==> config.mk <==
export PLATFORM = asap7
export DESIGN_NAME = jtpang_objdma
export DESIGN_NICKNAME = d
export VERILOG_FILES = /design/src/rtl/jtpang_objdma.sv
export SDC_FILE = /design/constraint.sdc
export NUM_CORES = 1
export LEC_CHECK = 0
export ABC_CLOCK_PERIOD_IN_PS = 330
export BUFFER_PORTS_ARGS = -buffer_cell BUFx2_ASAP7_75t_R
export CORE_UTILIZATION = 55
export CORNER = TC
export DETAILED_ROUTE_END_ITERATION = 8
export GPL_ROUTABILITY_DRIVEN = 0
export PLACE_DENSITY = 0.81
export RECOVER_POWER = 50
export SYNTH_ARGS = -nofsm -noshare
export SYNTH_HDL_FRONTEND = slang
export SYNTH_SLANG_ARGS = --single-unit
==> constraint.sdc <==
# times in ps, capacitances in fF
create_clock -name clk -period 330 [get_ports clk]
set_input_delay 16.5 -clock clk [delete_from_list [all_inputs] [get_ports clk]]
set_output_delay 16.5 -clock clk [all_outputs]
set_load 3 [all_outputs]
==> src/rtl/jtpang_objdma.sv <==
// jtpang_objdma -- object DMA controller feeding the sprite renderer.
//
// On a CPU trigger the block takes the Z80 bus (BUSRQ/BUSAK), walks the
// 2^AW-byte object attribute table through the shared VRAM read port and
// copies it into the renderer's object buffer. When the copy finishes it
// releases the bus and pulses done.
//
// Build option: JTPANG_OBJDMA_DBLBUF_EN
//   defined   : the object buffer is double-banked. Writes go to ~rd_bank
//               and the banks swap on the VS rising edge that follows a
//               completed copy.
//   undefined : single bank. buf_addr MSB and rd_bank are tied to 0.
//
// Parameters:
//   AW       object-table address width (table is 2^AW bytes)
//   WAIT_VB  1: hold a pending request until LVBL is low; 0: request at once
//
// Ports:
//   clk, rst_n  clock, asynchronous active-low reset
//   cen         transfer clock enable; one byte moves per enabled cycle
//   LVBL, VS    vertical blank (active low), vertical sync
//   dma_go      single-clk CPU trigger
//   busak_n     Z80 bus acknowledge (active low)
//   busrq       Z80 bus request (active high)
//   dma_addr    attribute RAM read address
//   dma_din     attribute RAM read data, valid one cen after dma_addr
//   buf_we      object buffer write strobe (one clk)
//   buf_addr    object buffer write address, MSB = bank
//   buf_din     object buffer write data
//   rd_bank     bank the renderer reads
//   busy        high from accepted request until the bus is released
//   done        single-clk pulse when the copy ends (normally or aborted)
module jtpang_objdma #(
   parameter int AW      = 9,
   parameter int WAIT_VB = 1
) (
   input  logic          clk,
   input  logic          rst_n,
   input  logic          cen,
   input  logic          LVBL,
   input  logic          VS,
   input  logic          dma_go,
   input  logic          busak_n,
   output logic          busrq,
   output logic [AW-1:0] dma_addr,
   input  logic [7:0]    dma_din,
   output logic          buf_we,
   output logic [AW:0]   buf_addr,
   output logic [7:0]    buf_din,
   output logic          rd_bank,
   output logic          busy,
   output logic          done
);

   typedef enum logic [1:0] {
      ST_IDLE,
      ST_REQ,
      ST_XFER,
      ST_DONE
   } state_t;

   state_t        state, state_nx;
   logic          pending;
   logic          ak_seen;     // busak_n was low on the previous cen in REQ
   logic          first_p0;    // first XFER cen: read issued, nothing to write yet
   logic          last_p0;     // read address has wrapped: next cen is the last write
   logic [AW-1:0] addr_p1;     // address whose data arrives on the next cen
   logic          wr_bank;

   logic          start, grant, step, fin, abort, rel;

   always_comb begin
      state_nx = state;
      start    = 1'b0;
      grant    = 1'b0;
      step     = 1'b0;
      fin      = 1'b0;
      abort    = 1'b0;
      rel      = 1'b0;
      if (cen) begin
         case (state)
            ST_IDLE: begin
               if (pending && (WAIT_VB == 0 || !LVBL)) begin
                  state_nx = ST_REQ;
                  start    = 1'b1;
               end
            end
            ST_REQ: begin
               if (!busak_n && ak_seen) begin
                  state_nx = ST_XFER;
                  grant    = 1'b1;
               end
            end
            ST_XFER: begin
               // Losing the bus mid-copy is illegal; end the copy without
               // marking the table as fresh.
               if (busak_n) begin
                  abort    = 1'b1;
                  state_nx = ST_DONE;
               end else begin
                  step = 1'b1;
                  if (last_p0) begin
                     fin      = 1'b1;
                     state_nx = ST_DONE;
                  end
               end
            end
            ST_DONE: begin
               if (busak_n) begin
                  rel      = 1'b1;
                  state_nx = ST_IDLE;
               end
            end
            default: state_nx = ST_IDLE;
         endcase
      end
   end

   always_ff @(posedge clk or negedge rst_n) begin
      if (!rst_n) begin
         state    <= ST_IDLE;
         pending  <= 1'b0;
         ak_seen  <= 1'b0;
         busrq    <= 1'b0;
         busy     <= 1'b0;
         done     <= 1'b0;
         first_p0 <= 1'b0;
         last_p0  <= 1'b0;
         dma_addr <= '0;
         addr_p1  <= '0;
         buf_we   <= 1'b0;
         buf_addr <= '0;
         buf_din  <= '0;
      end else begin
         state  <= state_nx;
         done   <= fin | abort;
         buf_we <= step & ~first_p0;

         // A trigger during a copy is remembered and served afterwards;
         // a new trigger wins over the clear so none is lost.
         if (dma_go)
            pending <= 1'b1;
         else if (start)
            pending <= 1'b0;

         if (start) begin
            busrq <= 1'b1;
            busy  <= 1'b1;
         end
         if (fin | abort)
            busrq <= 1'b0;
         if (rel)
            busy <= 1'b0;

         if (cen)
            ak_seen <= (state == ST_REQ) && !busak_n;

         // stage 0: read address
         if (grant) begin
            dma_addr <= '0;
            first_p0 <= 1'b1;
            last_p0  <= 1'b0;
         end
         if (step) begin
            addr_p1  <= dma_addr;
            first_p0 <= 1'b0;
            if (!last_p0) begin
               dma_addr <= dma_addr + AW'(1);
               if (dma_addr == '1)
                  last_p0 <= 1'b1;
            end
            // stage 1: data returned for addr_p1 is written
            if (!first_p0) begin
               buf_din  <= dma_din;
               buf_addr <= {wr_bank, addr_p1};
            end
         end
      end
   end

`ifdef JTPANG_OBJDMA_DBLBUF_EN
   logic vs_l;
   logic swap_pending;

   // Swap only on a VS edge after a complete copy, and never while a
   // copy is filling the back bank.
   always_ff @(posedge clk or negedge rst_n) begin
      if (!rst_n) begin
         vs_l         <= 1'b0;
         swap_pending <= 1'b0;
         rd_bank      <= 1'b0;
      end else begin
         vs_l <= VS;
         if (fin)
            swap_pending <= 1'b1;
         else if (VS && !vs_l && swap_pending && state != ST_XFER) begin
            rd_bank      <= ~rd_bank;
            swap_pending <= 1'b0;
         end
      end
   end

   assign wr_bank = ~rd_bank;
`else
   logic unused_vs;

   assign unused_vs = VS;
   assign rd_bank   = 1'b0;
   assign wr_bank   = 1'b0;
`endif

endmodule

==> metrics.yaml, run 1 <==
hold_viol: 0
regArea_sq_um: 17.1
syn_area_per_cell_sq_um: 0.147
drtIter0Drc: 25
cp-startpoint: "state[1]$_DFFE_PN0P_"
skew_ps: 5.62
netlist_area_sq_um: 30.2
setup_slack_ps: 54.7
wl_um: 494
first_global_vias: 1972
avgRoutedWirePerCell_um: 1.37
max_freq_ghz: 3.63
coreArea_sq_um: 53.5
area_growth_pct: 25.5
pwr-share-seq: 0.469
via_per_inst: 5.71
yosys.area.top_type: "DFFASRHQNx1"
place_ws_ps: 57.1
diodes: 0
die_area_sq_um: 88.6
overflow: 0
setup_violations: 0
startpoint_type: "flop"
drive_above_1_share: 0.362
yosys_most_used_dff: "DFFASRHQNx1"
multi_input_area_sq_um: 10.4
rr_startpoint: "state[1]$_DFFE_PN0P_"
status: "finished, final reports clean"
htreeDepth: 2
comb_power_share: 0.394
rows: 27
power.switching_mw: 0.199
critPathKind: "reg2reg"
clk_pin_slew_worst_paths_ps: 37
drv_cap: 0
final_nets: 322
finalMaxSlewViolations: 0
cts_tree: "built"
critPathRequiredTime_ps: 384
cts.sinks: 45
ys_top_cells_by_area: "DFFASRHQNx1, OA21x2, NAND2x1, INVx1, AO21x1"
die_h_um: 9.41
numCtsBuffers: 5
ant_nets: 0
grt_usage: 0.0740
yosysTopAreaCellShare: 0.564
synth-seq-area-share: 0.564
hold_class: "in2reg"
num_vias: 2060
async_reset_ff_frac: 1.00
setup-tns-final_ps: 0
ys_ff_latch: 45
yosys.cell_count.top_type: "DFFASRHQNx1"
clk_latency_ps: 54
die_w_um: 9.41
drc_errors: 0
grt_max_degree: 46
rsz0062_at_grt: "false"
dp_hpwl_um: 362
period_share: 0.834
grt_first_pass_wirelength_um: 841
setup.worst_path.end_class: "flop"
n_fill_cell: 294
clockRootBuffer: "BUFx2"
p_int_mw: 0.354
ios: 47
switching_share: 0.360
numPortBuffers: 43
synth-warning-count: 1
start_util: 0.565
cellLeakagePower_nw: 26.3
max_slew_margin: 0.397
pwr-share-clk: 0.137
power.density_mw_per_mm2: 14600
worst_pin_slew_ps: 193
syn_inst: 205
clk_path_buf_depth: 2
synth.distinct_cells: 27
cp.arrival_ps: 330
critPathMaxFanout: 11
power_mw: 0.553
fin_util: 0.708
synth_common_cells: "DFFASRHQNx1, INVx1, NAND2x1, OA21x2, AO21x1"
first_pass_iters: 4
post-route-min-period_ps: 275
vdd_drop_max_mv: 3.18
min_from: "LVBL"
==> power by group through the flow <==
| stage | registers, mW | logic, mW | clock network (mW) |
|---|---|---|---|
| 6_report | 0.260 | 0.218 | 0.0758 |
| 5_1_grt | 0.263 | 0.229 | 0.0815 |
| 4_1_cts | 0.260 | 0.219 | 0.0770 |
| 3_5_place_dp | 0.265 | 0.214 | 0 |
| 3_3_place_gp | 0.263 | 0.211 | 0 |
| 2_1_floorplan | 0.259 | 0.159 | 0 |
==> final timing paths <==
kind | end | slack [ps] | cells after the start
hold / removal | busrq$_DFFE_PN0P_ | 3 | 4
setup / recovery | dma_addr[7]$_DFF_PN0_ | 55 | 4
setup reg to reg | dma_addr[7]$_DFF_PN0_ | 55 | 4
hold reg to reg | busrq$_DFFE_PN0P_ | 56 | 1
max in group asynchronous | buf_din[2]$_DFFE_PN0P_ | 279 | 2
min in group asynchronous | dma_addr[5]$_DFF_PN0_ | 11 | 2
==> worst max-delay path, cell delays in order, from the launching register on <==
cell	delay, ps
DFFASRHQNx1	84
INVx1	29
OR5x1	78
OA211x2	58
AO21x2	26
==> cell families after synthesis <==
| family | Yosys count | share of synthesized area |
|---|---|---|
| xor gates and xnor gates | 1 | 0.00531 |
| AOI/OAI and AO/OA | 50 | 0.173 |
| buffers and inverters | 51 | 0.0878 |
| DFF | 45 | 0.564 |
| other | 2 | 0.00289 |
| and+or+nand+nor | 56 | 0.167 |
==> cell usage in the layout, fill, tap and decap left out, types with 2 or more instances in the layout <==
cell type | synthesis | routed
AO32x1 | 3 | 3
INVx1 | 41 | 41
TIELOx1 | 1 | 2
NOR2x1 | 5 | 5
OAI21x1 | 2 | 2
AO21x1 | 13 | 13
BUFx2 | 4 | 63
DFFASRHQNx1 | 45 | 45
OR4x1 | 2 | 2
NAND2x1 | 21 | 21
OR2x2 | 4 | 4
OR3x1 | 5 | 5
OA21x2 | 19 | 19
BUFx3 | 4 | 2
AOI22x1 | 2 | 2
AND3x1 | 5 | 5
AND2x2 | 10 | 10
AO21x2 | 3 | 3
TIEHIx1 | 1 | 45
OR5x1 | 3 | 3
OA211x2 | 6 | 6
==> state kept, by name (all words and copies together), names as in the netlist, 2 cells and up <==
signal	flops
buf_addr	9
buf_din	8
state	2
dma_addr	9
addr_p1	9
==> through the flow <==
stage | std cells | instance area, sq um | hold WS (ps)
2_1_floorplan | 250 | 32.2 | -4.66
3_5_place_dp | 340 | 36.3 | 39.0
6_report | 361 | 37.9 | 3.49
4_1_cts | 361 | 37.9 | 2.26
5_1_grt | 361 | 37.9 | 3.03
3_3_place_gp | 340 | 36.3 | 38.9
==> area by class of cell <==
cell class,count,area share
sequential,45,0.450
inverter,42,0.0492
tap,54,0.0415
clock buffer,7,0.0161
tie,47,0.0542
multi-input combinational,107,0.275
timing repair buffer,59,0.114
==> what timing repair did <==
item	in CTS	in global routing
resized for setup	0	0
endpoints found under the hold margin	45	0
setup buffers	0	0
hold buffers	14	0
==> routing by layer <==
| metal | routed length [um] | global-route usage |
|---|---|---|
| M6 | 0 | 0 |
| M5 | 27 | 0.0297 |
| M2 | 182 | 0.157 |
| M3 | 245 | 0.152 |
| M7 | 0 | 0 |
| M4 | 40 | 0.0238 |
Power figures use the tool's default switching activity.
==> run 2, diff against run 1 <==
--- a/config.mk
+++ b/config.mk
@@ -5,13 +5,13 @@
 export SDC_FILE = /design/constraint.sdc
 export NUM_CORES = 1
 export LEC_CHECK = 0
-export ABC_CLOCK_PERIOD_IN_PS = 330
+export ABC_CLOCK_PERIOD_IN_PS = 240
 export BUFFER_PORTS_ARGS = -buffer_cell BUFx2_ASAP7_75t_R
-export CORE_UTILIZATION = 55
+export CORE_UTILIZATION = 50
 export CORNER = TC
 export DETAILED_ROUTE_END_ITERATION = 8
 export GPL_ROUTABILITY_DRIVEN = 0
-export PLACE_DENSITY = 0.81
+export PLACE_DENSITY = 0.77
 export RECOVER_POWER = 50
 export SYNTH_ARGS = -nofsm -noshare
 export SYNTH_HDL_FRONTEND = slang
==> constraint.sdc (replaced) <==
# times in ps, capacitances in fF
create_clock -name clk -period 240 [get_ports clk]
set_input_delay 12 -clock clk [delete_from_list [all_inputs] [get_ports clk]]
set_output_delay 12 -clock clk [all_outputs]
set_load 3 [all_outputs]
==> metrics.yaml, run 2 (synthesis gave the netlist of run 1 again) <==
drtIter0Drc: 39  # +56%
max_freq_ghz: 4.07  # +12%
diodes: 0  # unchanged
num_vias: 2146  # +4.2%
rows: 28  # +3.7%
grt_max_degree: 46  # unchanged
setup_slack_ps: -5.46  # -60.2 ps
worst_pin_slew_ps: 200  # +6.69 ps
cts.sinks: 45  # unchanged
final_common_cell: "BUFx2"
avgRoutedWirePerCell_um: 1.41  # +3.0%
ant_nets: 0  # unchanged
drive_above_1_share: 0.402  # +0.0409
via_per_inst: 5.66  # -0.77%
drv_cap: 0  # unchanged
violations: "negative setup slack"
place_area_sq_um: 37.4  # +3.2%
rr_startpoint: "dma_addr[3]$_DFF_PN0_"
drt-m2-wl_um: 186  # +2.2%
setup_violations: 3  # +3
drc_errors: 0  # unchanged
clk_path_buf_depth: 2  # unchanged
finalMaxSlewViolations: 0  # unchanged
cp.arrival_ps: 298  # -32 ps
ios: 47  # unchanged
final_nets: 337  # +4.7%
critPathKind: "reg2reg"
post-route-min-period_ps: 245  # -29.8 ps
rsz0062_at_grt: "true"
first_global_vias: 1994  # +1.1%
vdd_drop_max_mv: 3.98  # +25%
route.m4.wl_um: 44  # +10%
coreArea_sq_um: 58.4  # +9.0%
area_growth_pct: 31.4
final_cell_mix: "BUFx2, DFFASRHQNx1, TIEHIx1"
clk_pin_slew_worst_paths_ps: 38  # about the same
numCtsBuffers: 5  # unchanged
skew_ps: 5.45  # -0.177 ps
m3_length_um: 278  # +13%
die_w_um: 9.77  # +3.8%
wl_um: 534  # +8.1%
clockRootBuffer: "BUFx2"
r2r-end: "dma_addr[7]$_DFF_PN0_"
stdcell_area_sq_um: 39.7  # +4.7%
numPortBuffers: 43  # unchanged
startpoint_type: "flop"
r2r_slack_ps: -5  # -60 ps
critPathMaxFanout: 8  # -3
first_pass_iters: 4  # unchanged
status: "complete, but fails checks"
power_mw: 0.812  # +47%
grt_first_pass_wirelength_um: 877  # +4.3%
hold_viol: 0  # unchanged
hold_class: "in2async"
grt_usage: 0.0704  # -0.00358
die_area_sq_um: 95.5  # +7.8%
cts_tree: "built"
reg_top3: "addr_p1: 9 flops, buf_addr: 9 flops, dma_addr: 9 flops"
period_share: 1.02  # +0.189
htreeDepth: 2  # unchanged
worstRegToRegCells: 4  # unchanged
overflow: 0  # unchanged
power.density_mw_per_mm2: 20500  # +40%
dp_hpwl_um: 392  # +8.2%
n_fill_cell: 336  # +14%
die_h_um: 9.77  # +3.8%
critPathRequiredTime_ps: 292  # -92 ps
clk_latency_ps: 55  # about the same
cellLeakagePower_nw: 29.5  # +12%
max_slew_margin: 0.376  # -0.0209
start_util: 0.518  # -0.0468
setup.worst_path.end_class: "flop"
## run 2: cell types whose count changed in the layout (fill, tap and decap cells not counted), sizes merged
cell  previous run  this run
BUF             66        81
INV             42        43
## run 2: worst max-delay path, cell delays in order (launching register included)
cell and delay (ps):
DFFASRHQNx1 68, OR5x1 53, OR4x2 60, OA211x2 37, AO21x2 26
## run 2: repair_timing
| item | in CTS | in global routing |
|---|---|---|
| setup buffers | 0 | 1 |
| endpoints found under the setup margin | 11 | 10 |
| hold buffers | 16 | 0 |
| gates cloned | 0 | 1 |
| hold endpoints to repair | 61 | 0 |
| pin swaps | 4 | 1 |
| gates resized for setup | 1 | 2 |
## run 2: where the power goes
group / internal, mW / leakage, nW / total [mW] / switching, mW
Combinational: 0.166 / 21.1 / 0.336 / 0.171
Clock: 0.0601 / 1.02 / 0.129 / 0.0689
Sequential: 0.302 / 7.33 / 0.347 / 0.0442
## run 2: worst max-delay path by stage
stage                       endpoint  cells after the start             startpoint
6_report       dma_addr[7]$_DFF_PN0_                      4  dma_addr[3]$_DFF_PN0_
5_1_grt        dma_addr[8]$_DFF_PN0_                      4  dma_addr[3]$_DFF_PN0_
2_1_floorplan  dma_addr[6]$_DFF_PN0_                      5  dma_addr[3]$_DFF_PN0_
4_1_cts        dma_addr[7]$_DFF_PN0_                      4  dma_addr[3]$_DFF_PN0_
3_5_place_dp   dma_addr[6]$_DFF_PN0_                      4  dma_addr[1]$_DFF_PN0_
3_3_place_gp   dma_addr[6]$_DFF_PN0_                      4  dma_addr[1]$_DFF_PN0_
## run 2: metrics by stage
step                hold slack, ps  cells  setup slack [ps]  setup TNS (ps)   util
detailed placement            34.9    353             -9.73           -25.3  0.641
floorplan                    -9.16    250             -4.86           -14.4      -
global route                 0.135    379             -11.5           -34.2  0.680
global placement              34.4    353             -8.77           -19.5  0.641
CTS                          0.242    377             -8.26           -56.6  0.676
finish                       0.731    379             -5.46           -15.8  0.680
## run 2: routing by layer
layer | vias to the layer above | track usage | share of wire
M6 | 0 | 0 | 0
M2 | 1162 | 0.144 | 0.35
M5 | 0 | 0.0275 | 0.047
M7 | - | 0 | 0
M4 | 30 | 0.0268 | 0.082
M1 | 839 | - | -
M3 | 115 | 0.146 | 0.52
## run 2: final cells by class
| type | instances | area (sq um) | share of cell area |
|---|---|---|---|
| Tie cell | 47 | 2.06 | 0.0518 |
| Tap cell | 56 | 1.63 | 0.0411 |
| Clock buffer | 8 | 0.846 | 0.0213 |
| Sequential cell | 45 | 17.1 | 0.430 |
| Inverter | 42 | 1.88 | 0.0474 |
| Timing Repair inverter | 1 | 0.0729 | 0.00184 |
| Timing Repair Buffer | 73 | 5.64 | 0.142 |
| Multi-Input combinational cell | 107 | 10.5 | 0.265 |
